--- config.mk ---
export PLATFORM = ihp-sg13g2
export DESIGN_NAME = seq_pattern_detector
export DESIGN_NICKNAME = d
export VERILOG_FILES = /design/src/rtl/seq_pattern_detector.sv
export SDC_FILE = /design/constraint.sdc
export NUM_CORES = 1
export LEC_CHECK = 0
export BUFFER_PORTS_ARGS = -buffer_cell sg13g2_buf_2
export CORE_AREA = 35 35 109 112
export CTS_CLUSTER_SIZE = 6
export DETAILED_ROUTE_END_ITERATION = 8
export DIE_AREA = 0 0 144 147
export PLACE_DENSITY = 0.61
export SLEW_MARGIN = 0
export SYNTH_ARGS = -nofsm -noshare
export SYNTH_HDL_FRONTEND = slang
export SYNTH_SLANG_ARGS = --single-unit
--- constraint.sdc ---
create_clock -name clk -period 1.12 [get_ports clk]
set_clock_uncertainty 0.05 [all_clocks]
set_input_delay 0.056 -clock clk [delete_from_list [all_inputs] [get_ports clk]]
set_output_delay 0.056 -clock clk [all_outputs]
set_load 0.01 [all_outputs]
--- src/rtl/seq_pattern_detector.sv ---
// seq_pattern_detector
//   Programmable serial pattern detector for a qualified bit stream, such as
//   the output of a deserialiser or UART receiver. It matches a runtime-loaded
//   PAT_W-bit pattern in overlapping or non-overlapping mode. Each occurrence
//   produces a one-cycle registered pulse, and a saturating counter records
//   the number of occurrences.
//
// Parameters
//   PAT_W        pattern length in bits (2..16)
//   CNT_W        match counter width (1..32)
//
// Ports
//   clk          rising-edge clock
//   rst          synchronous active-high reset; restores the power-on config
//                (PAT_W ones, overlapping)
//   in_valid     x is accepted only when high
//   x            serial data bit
//   cfg_load     latches cfg_pattern/cfg_overlap and restarts detection; an
//                in_valid bit on the same cycle is dropped
//   cfg_pattern  pattern to match; bit PAT_W-1 is the first bit received
//   cfg_overlap  1 = overlapping matches, 0 = non-overlapping
//   y            registered match pulse, one cycle after the completing bit
//   match_count  matches since reset/cfg_load, saturating at all-ones
//   count_sat    high while match_count is all-ones
module seq_pattern_detector #(
  parameter int PAT_W = 4,
  parameter int CNT_W = 8
) (
  input  logic             clk,
  input  logic             rst,
  input  logic             in_valid,
  input  logic             x,
  input  logic             cfg_load,
  input  logic [PAT_W-1:0] cfg_pattern,
  input  logic             cfg_overlap,
  output logic             y,
  output logic [CNT_W-1:0] match_count,
  output logic             count_sat
);

  localparam int FILL_W = $clog2(PAT_W + 1);
  localparam logic [FILL_W-1:0] FILL_FULL = FILL_W'(PAT_W);
  localparam logic [CNT_W-1:0]  CNT_MAX   = '1;

  // FILLING: fewer than PAT_W fresh bits seen; ARMED: history fully valid.
  typedef enum logic {
    FILLING = 1'b0,
    ARMED   = 1'b1
  } state_t;

  state_t             state, state_next;
  logic [PAT_W-1:0]   history, history_next;
  logic [FILL_W-1:0]  fill, fill_next;
  logic [PAT_W-1:0]   pattern, pattern_next;
  logic               overlap, overlap_next;
  logic               y_next;
  logic [CNT_W-1:0]   count_next;
  logic               sat_next;

  logic [PAT_W-1:0]   hist_acc;
  logic [FILL_W-1:0]  fill_acc;
  logic               hit;

  always_ff @(posedge clk) begin
    if (rst) begin
      state       <= FILLING;
      history     <= '0;
      fill        <= '0;
      pattern     <= '1;
      overlap     <= 1'b1;
      y           <= 1'b0;
      match_count <= '0;
      count_sat   <= 1'b0;
    end else begin
      state       <= state_next;
      history     <= history_next;
      fill        <= fill_next;
      pattern     <= pattern_next;
      overlap     <= overlap_next;
      y           <= y_next;
      match_count <= count_next;
      count_sat   <= sat_next;
    end
  end

  always_comb begin
    history_next = history;
    fill_next    = fill;
    pattern_next = pattern;
    overlap_next = overlap;
    y_next       = 1'b0;
    count_next   = match_count;

    // Candidate values if the current bit is accepted; the match is judged
    // on the post-shift history so y lines up with the completing bit.
    hist_acc = {history[PAT_W-2:0], x};
    fill_acc = (state == ARMED) ? FILL_FULL : fill + FILL_W'(1);
    hit      = (fill_acc == FILL_FULL) && (hist_acc == pattern);

    if (cfg_load) begin
      pattern_next = cfg_pattern;
      overlap_next = cfg_overlap;
      history_next = '0;
      fill_next    = '0;
      count_next   = '0;
    end else if (in_valid) begin
      history_next = hist_acc;
      // Non-overlapping mode forgets the matched bits so the next hit needs
      // PAT_W fresh ones; history contents are then irrelevant until refilled.
      fill_next    = (hit && !overlap) ? '0 : fill_acc;
      y_next       = hit;
      if (hit && (match_count != CNT_MAX)) begin
        count_next = match_count + CNT_W'(1);
      end
    end

    sat_next   = (count_next == CNT_MAX);
    state_next = (fill_next == FILL_FULL) ? ARMED : FILLING;
  end

endmodule
==> impl_metrics.env, run 1 <==
export IMPL_status="finished clean"
export IMPL_crit_path_end_kind="flip-flop"
export IMPL_power_leakage_nw=173
export IMPL_drt_vias_per_instance=5.42
export IMPL_drt_antenna_violating_nets=0
export IMPL_grt_busiest_layer="Metal2"
export IMPL_h_tree_depth=2
export IMPL_synth_area_leaders="dfrbpq_1 (52%), mux2_1 (6.1%), a21oi_1 (5.2%), nand2_1 (4.2%), nor2_1 (2.8%)"
export IMPL_clock_sinks=22
export IMPL_coreArea_um2=5310
export IMPL_tns_ns=0
export IMPL_grt_use_metal4_pct=0
export IMPL_num_vias=1014
export IMPL_setup_worst_path_start="pattern[1]"
export IMPL_finalSetupViolCount=0
export IMPL_fanout_violations=0
export IMPL_final_cell_area_um2=2670
export IMPL_rows=19
export IMPL_ctsHoldBuffers=0
export IMPL_hold_start="x"
export IMPL_power_per_cell_area_nw_per_um2=564
export IMPL_worstMarginPinSlew_ns=0.256
export IMPL_slowest_delay_ns=0.20
export IMPL_mostFrequentLayoutCell="tiehi"
export IMPL_path_class="flip-flop to flip-flop"
export IMPL_finalHoldViolCount=0
export IMPL_clk_pin_slew_ns=0.05
export IMPL_period_share_pct=99.1
export IMPL_die_x_um=144
export IMPL_io_pins=20
export IMPL_path_cells="xnor2_1, nand4_1, buf_2, nor4_2, mux2_1"
export IMPL_finalMaxSlewViolations=0
export IMPL_finalPower_mw=1.50
export IMPL_drtPass1Iterations=4
export IMPL_syn_to_final_growth_pct=27.7
export IMPL_synth_flop_cell="dfrbpq_1"
export IMPL_drtIter0Drc=42
export IMPL_dieArea_um2=21200
export IMPL_port_buffers=19
export IMPL_grt_usage_pct=2.89
export IMPL_final_cells=187
export IMPL_worstSetupStartpointType="flip-flop"
export IMPL_synth_seq_area_share_pct=51.7
export IMPL_critical_path_arrival_ns=1.14
export IMPL_finalNetCount=197
export IMPL_hp_class="primary input to flip-flop"
export IMPL_synthesis_area_um2=2090
export IMPL_antenna_found_initial=0
export IMPL_grt_max_degree=9
export IMPL_cts_buffer_depth=2
export IMPL_placement_cell_area_um2=2490
export IMPL_overflow=0
export IMPL_synth_cells=123
export IMPL_cts_tree="done"
export IMPL_drt_total_wl_mm=4.43
export IMPL_die_height_um=147
export IMPL_synth_distinct_cells=26
export IMPL_maxCapViolCount=0
export IMPL_synth_seq_cells=22
export IMPL_r2r_start="pattern[1]"
export IMPL_drive_gt1_share_pct=20.3
export IMPL_nWellTaps=0
export IMPL_rsz0062_at_grt="true"
export IMPL_grt_pass1_wl_mm=6.92
export IMPL_reg2regPathDepth=5
export IMPL_avgSynthCellArea_um2=17.0
export IMPL_start_util_pct=39.3
export IMPL_post_route_drc_count=0
export IMPL_ys_warn_count=1
export IMPL_grt_use_metal3_pct=4.76
export IMPL_peakVddDrop_v=0.00545
export IMPL_cts_made_buffers=5
export IMPL_max_slew_margin_pct=89.8
export IMPL_synth_top_area_share_pct=51.7
export IMPL_wl_per_cell_um=23.7
export IMPL_cp_required_ns=1.15
export IMPL_gr_usage_metal2_pct=7.07
export IMPL_cts_root_buf="buf_4"
export IMPL_fmax_mhz=901
export IMPL_cp_max_fo=5
export IMPL_crit_slowest_cell="mux2_1"
export IMPL_dp_final_hpwl_mm=3.39
export IMPL_fin_crit_ns=1.11
export IMPL_antenna_cells=0
export IMPL_whs_path_depth=3
export IMPL_gp_congestion=0.513
export IMPL_place_inst=174
export IMPL_grt_pass1_vias=1043
export IMPL_clock_latency_ns=0.19
export IMPL_final_cell_mix="tiehi (22), buf_2 (21), buf_1 (20), dfrbpq_1 (18), nand2_1 (12)"
export IMPL_post_synth_top_area_cell="dfrbpq_1"
[worst paths after layout]
check / endpoint / slack (ns)
max: match_count[2] / 0.01
min: history[0] / 0.008
max reg2reg: match_count[2] / 0.01
min reg2reg: history[2] / 0.26
[metrics by stage]
stage	setup slack, ns	hold slack [ns]	utilization, %
finish	0.0105	0.00763	50.2
global route	-0.0782	0.00761	50.2
detailed placement	-0.0431	0.214	46.9
floorplan	0.0215	0.115	-
global placement	0.0128	0.217	46.9
CTS	0.00125	0.00654	49.2
[synth_stat cells (2+ instances only)]
master	n
and4_1	3
nor2_1	8
a21oi_1	12
nor4_1	4
nand4_1	4
a21o_1	2
nand3b_1	2
dfrbpq_1	22
and2_1	4
or2_1	6
buf_1	4
nor3_1	5
and3_1	2
nand3_1	4
mux2_1	7
nand2_1	12
xnor2_1	3
o21ai_1	4
a221oi_1	2
inv_1	7
[power breakdown]
part	switching (mW)	internal (mW)
clock network	0.186	0.170
registers	0.00482	1.06
logic	0.0456	0.0353
total	0.237	1.27
[repair_timing]
item	CTS	global route
resized for setup	4	8
pin swaps	1	8
setup buffers	2	4
setup endpoints to repair	3	10
[cell type report]
cell class,count,area [um2]
multi-input combinational,88,963
timing repair buffer,41,336
clock inverter,2,10.9
fill,322,2640
inverter,7,38.1
clock buffer,5,72.6
tie,22,160
sequential,22,1090
[critical path, delay by kind of cell (launching register included)]
kind | cells | cell delay (ns)
mux | 1 | 0.20
buf+inv | 1 | 0.14
simple gates | 2 | 0.30
flops | 1 | 0.19
xor+xnor | 1 | 0.11
[state kept, by name, indices dropped and copies added, names as in the netlist]
signal	count
y	1
count_sat	1
history	3
fill	3
pattern	4
state	1
overlap	1
match_count	8
[logic make-up after synthesis]
| kind of cell | count (synthesis) | share of synthesized area (%) |
|---|---|---|
| xor gates and xnor gates | 4 | 2.78 |
| buffers and inverters | 12 | 3.65 |
| other | 1 | 0.348 |
| AOI/OAI and AO/OA | 21 | 10.1 |
| and+or+nand+nor | 56 | 25.4 |
| muxes | 7 | 6.09 |
| DFF | 22 | 51.7 |
[routing by layer]
layer	vias to the layer above	wire length, um
Metal5	-	0
Metal4	0	71
Metal3	12	1910
Metal2	446	2450
Metal1	556	-
Note: power is estimated with default switching activity, not from simulation.
==> run 2, diff against run 1 <==
--- a/config.mk
+++ b/config.mk
@@ -6,10 +6,10 @@
 export NUM_CORES = 1
 export LEC_CHECK = 0
 export BUFFER_PORTS_ARGS = -buffer_cell sg13g2_buf_2
-export CORE_AREA = 35 35 109 112
+export CORE_AREA = 18 18 92 95
 export CTS_CLUSTER_SIZE = 6
 export DETAILED_ROUTE_END_ITERATION = 8
-export DIE_AREA = 0 0 144 147
+export DIE_AREA = 0 0 110 113
 export PLACE_DENSITY = 0.61
 export SLEW_MARGIN = 0
 export SYNTH_ARGS = -nofsm -noshare
==> constraint.sdc (replaced) <==
create_clock -name clk -period 1.12 [get_ports clk]
set_clock_uncertainty 0.05 [all_clocks]
set_input_delay 0 -clock clk [delete_from_list [all_inputs] [get_ports clk]]
set_output_delay 0 -clock clk [all_outputs]
set_load 0.01 [all_outputs]
==> run 2 against run 1 <==
Effect of this change:
- the flow now finishes with violations (negative setup slack)
- combinational power up 7.5%
- die area down 41%
- non-clock buffer count up 4
- sequential share of layout area down 1.3 points
- total power down 0.52%
==> impl_metrics.env, run 2 (synthesized netlist as in run 1, its figures left out) <==
export IMPL_critPathCapture="match_count[2]"
export IMPL_timing_final_ws_setup_ns=-0.0265
export IMPL_rows=20
export IMPL_period_share_pct=102
export IMPL_h_tree_depth=2
export IMPL_power_per_cell_area_nw_per_um2=546
export IMPL_max_slew_margin_pct=90.1
export IMPL_start_util_pct=37.6
export IMPL_die_x_um=110
export IMPL_dieArea_um2=12400
export IMPL_worstSetupStartpointType="primary input"
export IMPL_fmax_mhz=872
export IMPL_worstMarginPinSlew_ns=0.249
export IMPL_reg_largest_list="match_count (8), pattern (4)"
export IMPL_regToRegSetupSlack_ns=-0.02
export IMPL_gp_congestion=0.485
export IMPL_fanout_violations=0
export IMPL_clk_pin_slew_ns=0.04
export IMPL_peakVddDrop_v=0.00326
export IMPL_grt_usage_pct=4.70
export IMPL_die_height_um=113
export IMPL_drt_antenna_violating_nets=0
export IMPL_drtPass1Iterations=4
export IMPL_clock_sinks=22
export IMPL_cts_tree="done"
export IMPL_crit_path_end_kind="flip-flop"
export IMPL_cp_max_fo=5
export IMPL_clock_latency_ns=0.19
export IMPL_finalPower_mw=1.50
export IMPL_dp_final_hpwl_mm=2.92
export IMPL_rsz0062_at_grt="true"
export IMPL_critical_path_arrival_ns=1.17
export IMPL_nWellTaps=0
export IMPL_final_util_pct=49.4
export IMPL_post_route_drc_count=0
export IMPL_cp_required_ns=1.15
export IMPL_finalSetupViolCount=2
export IMPL_finalHoldViolCount=0
export IMPL_path_class="primary input to flip-flop"
export IMPL_placement_cell_area_um2=2480
export IMPL_switching_share_pct=15.0
export IMPL_tns_ns=-0.0442
export IMPL_setup_worst_path_start="x"
export IMPL_violations="negative setup slack"
export IMPL_port_buffers=19
export IMPL_pwr_share_seq_pct=71.2
export IMPL_clock_power_share_pct=22.9
export IMPL_wl_per_cell_um=20.5
export IMPL_status="finished with violations"
export IMPL_drt_vias_per_instance=5.53
export IMPL_power_leakage_nw=185
export IMPL_hold_start="cfg_pattern[2]"
export IMPL_reg2reg_to="match_count[3]"
export IMPL_internal_power_mw=1.27
export IMPL_num_vias=1056
export IMPL_hp_class="primary input to flip-flop"
export IMPL_finalMaxSlewViolations=0
export IMPL_finalNetCount=201
export IMPL_final_cell_area_um2=2740
export IMPL_largest_reg_flops=8
export IMPL_cts_made_buffers=5
export IMPL_grt_pass1_vias=1018
export IMPL_drt_total_wl_mm=3.92
export IMPL_final_cell_mix="tiehi (22), dfrbpq_1 (20), buf_2 (20), buf_1 (20), nand2_1 (12)"
export IMPL_maxCapViolCount=0
export IMPL_overflow=0
export IMPL_drive_gt1_share_pct=18.8
export IMPL_switching_power_uw=224
export IMPL_r2r_start="history[0]"
export IMPL_antenna_cells=0
export IMPL_antenna_found_initial=0
export IMPL_drtIter0Drc=71
export IMPL_io_pins=20
export IMPL_cts_buffer_depth=2
export IMPL_mostFrequentLayoutCell="tiehi"
export IMPL_syn_to_final_growth_pct=31.4
export IMPL_registers_top_by_ff_count="match_count"
export IMPL_coreArea_um2=5550
export IMPL_grt_pass1_wl_mm=6.28
export IMPL_pwr_share_comb_pct=5.8
export IMPL_reg2regPathDepth=6
export IMPL_final_cells=191
export IMPL_grt_max_degree=9
export IMPL_cts_root_buf="buf_4"
export IMPL_place_inst=172
export IMPL_fin_crit_ns=1.15
-- run 2: cell types whose count changed in the layout (fill, tap and decap cells not counted), sizes merged --
cell	change
dlygate4sd3	+4
-- run 2: repair_timing --
item,CTS,global route
pin swaps,2,11
setup buffers,3,5
hold endpoints to repair,7,1
gates resized for setup,2,7
endpoints found under the setup margin,3,9
hold buffers,3,1
-- run 2: cell type report --
class | count | area (um2)
Clock inverter | 2 | 10.9
Fill cell | 331 | 2810
Tie cell | 22 | 160
Inverter | 7 | 38.1
Multi-Input combinational cell | 88 | 973
Clock buffer | 5 | 72.6
Timing Repair Buffer | 45 | 406
Sequential cell | 22 | 1080
-- run 2: worst min-delay path by stage --
stage	end	depth (start not counted)
finish	pattern[2]	3
detailed placement	history[0]	3
global placement	history[0]	3
CTS	pattern[2]	3
global route	pattern[2]	3
floorplan	overlap	1
-- run 2: power by group through the flow --
stage,Combinational (mW),Sequential (mW),Clock [mW]
after CTS,0.0812,1.06,0.359
after global routing,0.0987,1.06,0.389
after floorplan,0.0496,1.08,0
after global placement,0.0710,1.08,0
after detailed placement,0.0723,1.08,0
final,0.0870,1.07,0.343
-- run 2: through the flow --
step / setup slack, ns / hold WS [ns]
final: -0.0265 / 0.00659
after global routing: -0.0895 / 0.0103
after CTS: 0.0124 / 0.000658
after detailed placement: -0.0776 / 0.156
after global placement: -0.0207 / 0.155
after floorplan: 0.0215 / 0.0588
-- run 2: layer usage --
metal	part of all wire (%)	routed length [um]	up-vias	GRT usage, %
Metal4	1.5	57	0	0
Metal1	-	-	564	-
Metal5	0	0	-	0
Metal3	42	1630	21	6.79
Metal2	57	2240	471	13.0
-- run 2: critical path, stage by stage --
cell and delay [ns]:
dlygate4sd3_1 0.36, buf_2 0.08, xor2_1 0.11, a21o_1 0.21, nor4_2 0.21, mux2_1 0.19
==> run 3, diff against run 2 <==
--- a/config.mk
+++ b/config.mk
@@ -5,12 +5,12 @@
 export SDC_FILE = /design/constraint.sdc
 export NUM_CORES = 1
 export LEC_CHECK = 0
-export BUFFER_PORTS_ARGS = -buffer_cell sg13g2_buf_2
+export BUFFER_PORTS_ARGS = -buffer_cell sg13g2_buf_4
 export CORE_AREA = 18 18 92 95
 export CTS_CLUSTER_SIZE = 6
 export DETAILED_ROUTE_END_ITERATION = 8
 export DIE_AREA = 0 0 110 113
-export PLACE_DENSITY = 0.61
+export PLACE_DENSITY = 0.67
 export SLEW_MARGIN = 0
 export SYNTH_ARGS = -nofsm -noshare
 export SYNTH_HDL_FRONTEND = slang
==> run 3 against run 2 <==
Effect of this change:
- via count shrank 3.2%
- final cell count is the same
- total power grew 0.67%
- the run still ends with negative setup slack unresolved
- combinational power grew 5.9%
- largest cell class unchanged
- global-route usage shrank 0.23 points
- highest routed layer unchanged
- routed wire length shrank 3.3%
- sequential share of layout area shrank 0.68 points
- count of clock-buffer cells in the layout is the same
==> impl_metrics.env, run 3 (synthesized netlist as in run 1, its figures left out) <==
export IMPL_power_leakage_nw=184
export IMPL_final_util_pct=50.6
export IMPL_wl_metal4_um=112
export IMPL_reg_largest_list="match_count (8), pattern (4)"
export IMPL_dp_final_hpwl_mm=2.87
export IMPL_dieArea_um2=12400
export IMPL_clock_sinks=22
export IMPL_coreArea_um2=5550
export IMPL_place_inst=171
export IMPL_whs_path_depth=3
export IMPL_die_x_um=110
export IMPL_fin_crit_ns=1.14
export IMPL_seqCellArea_um2=1090
export IMPL_finalSetupViolCount=1
export IMPL_registers_top_by_ff_count="match_count"
export IMPL_clock_latency_ns=0.19
export IMPL_cts_buffer_depth=2
export IMPL_timing_final_ws_setup_ns=-0.0203
export IMPL_switching_share_pct=15.0
export IMPL_grt_pass1_wl_mm=6.11
export IMPL_worstSetupStartpointType="flip-flop"
export IMPL_reg2regPathDepth=5
export IMPL_grt_usage_pct=4.47
export IMPL_reg2reg_to="match_count[2]"
export IMPL_cts_made_buffers=5
export IMPL_crit_slowest_cell="mux2_1"
export IMPL_metal3_length_mm=1.58
export IMPL_path_class="flip-flop to flip-flop"
export IMPL_tns_ns=-0.0203
export IMPL_h_tree_depth=2
export IMPL_port_buffers=19
export IMPL_violations="negative setup slack"
export IMPL_drtPass1Iterations=4
export IMPL_cts_root_buf="buf_4"
export IMPL_hp_class="primary input to flip-flop"
export IMPL_hold_path_end="pattern[0]"
export IMPL_max_slew_margin_pct=90.6
export IMPL_worstMarginPinSlew_ns=0.236
export IMPL_overflow=0
export IMPL_fanout_violations=0
export IMPL_drive_gt1_share_pct=19.4
export IMPL_finalHoldViolCount=0
export IMPL_syn_to_final_growth_pct=34.6
export IMPL_wl_per_cell_um=19.8
export IMPL_post_route_drc_count=0
export IMPL_finalNetCount=201
export IMPL_peakVddDrop_v=0.00405
export IMPL_critical_path_arrival_ns=1.17
export IMPL_fmax_mhz=877
export IMPL_finalMaxSlewViolations=0
export IMPL_highest_layer="Metal4"
export IMPL_rows=20
export IMPL_power_per_cell_area_nw_per_um2=536
export IMPL_wl_metal2_mm=2.10
export IMPL_final_cell_mix="buf_4 (24), tiehi (22), buf_1 (21), dfrbpq_1 (16)"
export IMPL_clk_pin_slew_ns=0.04
export IMPL_drt_total_wl_mm=3.79
export IMPL_cp_required_ns=1.15
export IMPL_drt_vias_per_instance=5.35
export IMPL_pwr_share_comb_pct=6.1
export IMPL_num_fill_cells=328
export IMPL_crit_path_end_kind="flip-flop"
export IMPL_pwr_share_seq_pct=70.9
export IMPL_grt_pass1_vias=1032
export IMPL_maxCapViolCount=0
export IMPL_io_pins=20
export IMPL_start_util_pct=37.6
export IMPL_gp_congestion=0.490
export IMPL_rsz0062_at_grt="true"
export IMPL_antenna_cells=0
export IMPL_nWellTaps=0
export IMPL_switching_power_uw=226
export IMPL_num_vias=1022
export IMPL_slowest_delay_ns=0.21
export IMPL_clock_power_share_pct=23.0
export IMPL_hold_start="cfg_pattern[0]"
export IMPL_path_cells="xnor2_1, nand4_1, buf_2, nor4_2, mux2_1"
export IMPL_period_share_pct=102
export IMPL_r2r_start="history[0]"
export IMPL_regToRegSetupSlack_ns=-0.02
export IMPL_drtIter0Drc=58
export IMPL_final_cells=191
export IMPL_grt_max_degree=9
export IMPL_status="finished with violations"
export IMPL_multi_input_area_um2=943
export IMPL_drt_antenna_violating_nets=0
export IMPL_cp_max_fo=4
export IMPL_internal_power_mw=1.28
export IMPL_antenna_found_initial=0
export IMPL_cts_tree="done"
export IMPL_mostFrequentLayoutCell="buf_4"
export IMPL_die_height_um=113
export IMPL_largest_reg_flops=8
## run 3: cell types whose count changed in the layout (fill, tap and decap cells not counted), moves of 2 or more
cell	delta
nor4_1	+2
buf_4	+18
nor4_2	-2
dfrbpq_1	-4
dfrbpq_2	+4
buf_2	-18
## run 3: worst max-delay path by stage
| stage | slack (ns) | endpoint | startpoint |
|---|---|---|---|
| 3_5_place_dp | -0.05 | match_count[3] | pattern[2] |
| 6_report | -0.02 | match_count[2] | history[0] |
| 2_1_floorplan | 0.02 | match_count[3] | history[0] |
| 5_1_grt | -0.07 | match_count[2] | history[0] |
| 4_1_cts | 0.004 | match_count[3] | history[1] |
| 3_3_place_gp | -0.008 | match_count[3] | history[1] |
## run 3: through the flow
step	area, um2	worst slack, ns	total power [mW]	hold slack (ns)
6_report	2810	-0.0203	1.51	0.0178
5_1_grt	2810	-0.0740	1.56	0.00610
4_1_cts	2720	0.00441	1.51	0.0144
3_5_place_dp	2570	-0.0528	1.16	0.134
3_3_place_gp	2570	-0.00792	1.15	0.133
2_1_floorplan	2240	0.0215	1.13	0.0588
## run 3: power by group through the flow
stage / Clock, mW / Sequential [mW] / Combinational (mW)
finish: 0.346 / 1.07 / 0.0921
CTS: 0.360 / 1.06 / 0.0864
global placement: 0 / 1.08 / 0.0770
detailed placement: 0 / 1.08 / 0.0787
global route: 0.389 / 1.07 / 0.103
floorplan: 0 / 1.08 / 0.0496
## run 3: repair_timing
action | 4_1_cts | 5_1_grt
endpoints found under the hold margin | 7 | 0
gates resized for setup | 0 | 10
hold buffers | 3 | 0
setup buffers | 2 | 8
pin swaps | 2 | 7
endpoints found under the setup margin | 3 | 8
gates cloned | 0 | 0
## run 3: routing by layer
layer   GRT usage, %  up-vias
Metal4         0.162        0
Metal3          6.65       26
Metal2          11.9      431
Metal1             -      565
Metal5             0        -
## run 3: worst max-delay path, delay by kind of cell (launching register included)
kind / cells / cell delay [ns]
simple gates: 2 / 0.30
xor+xnor: 1 / 0.14
buf+inv: 1 / 0.13
mux: 1 / 0.21
flops: 1 / 0.20
## run 3: final cells by class
cell class                      count  area share, %
Sequential cell                    22           38.8
Multi-Input combinational cell     88           33.6
Timing Repair Buffer               45           17.6
Tie cell                           22           5.68
Clock buffer                        5           2.58
Inverter                            7           1.36
Clock inverter                      2          0.388
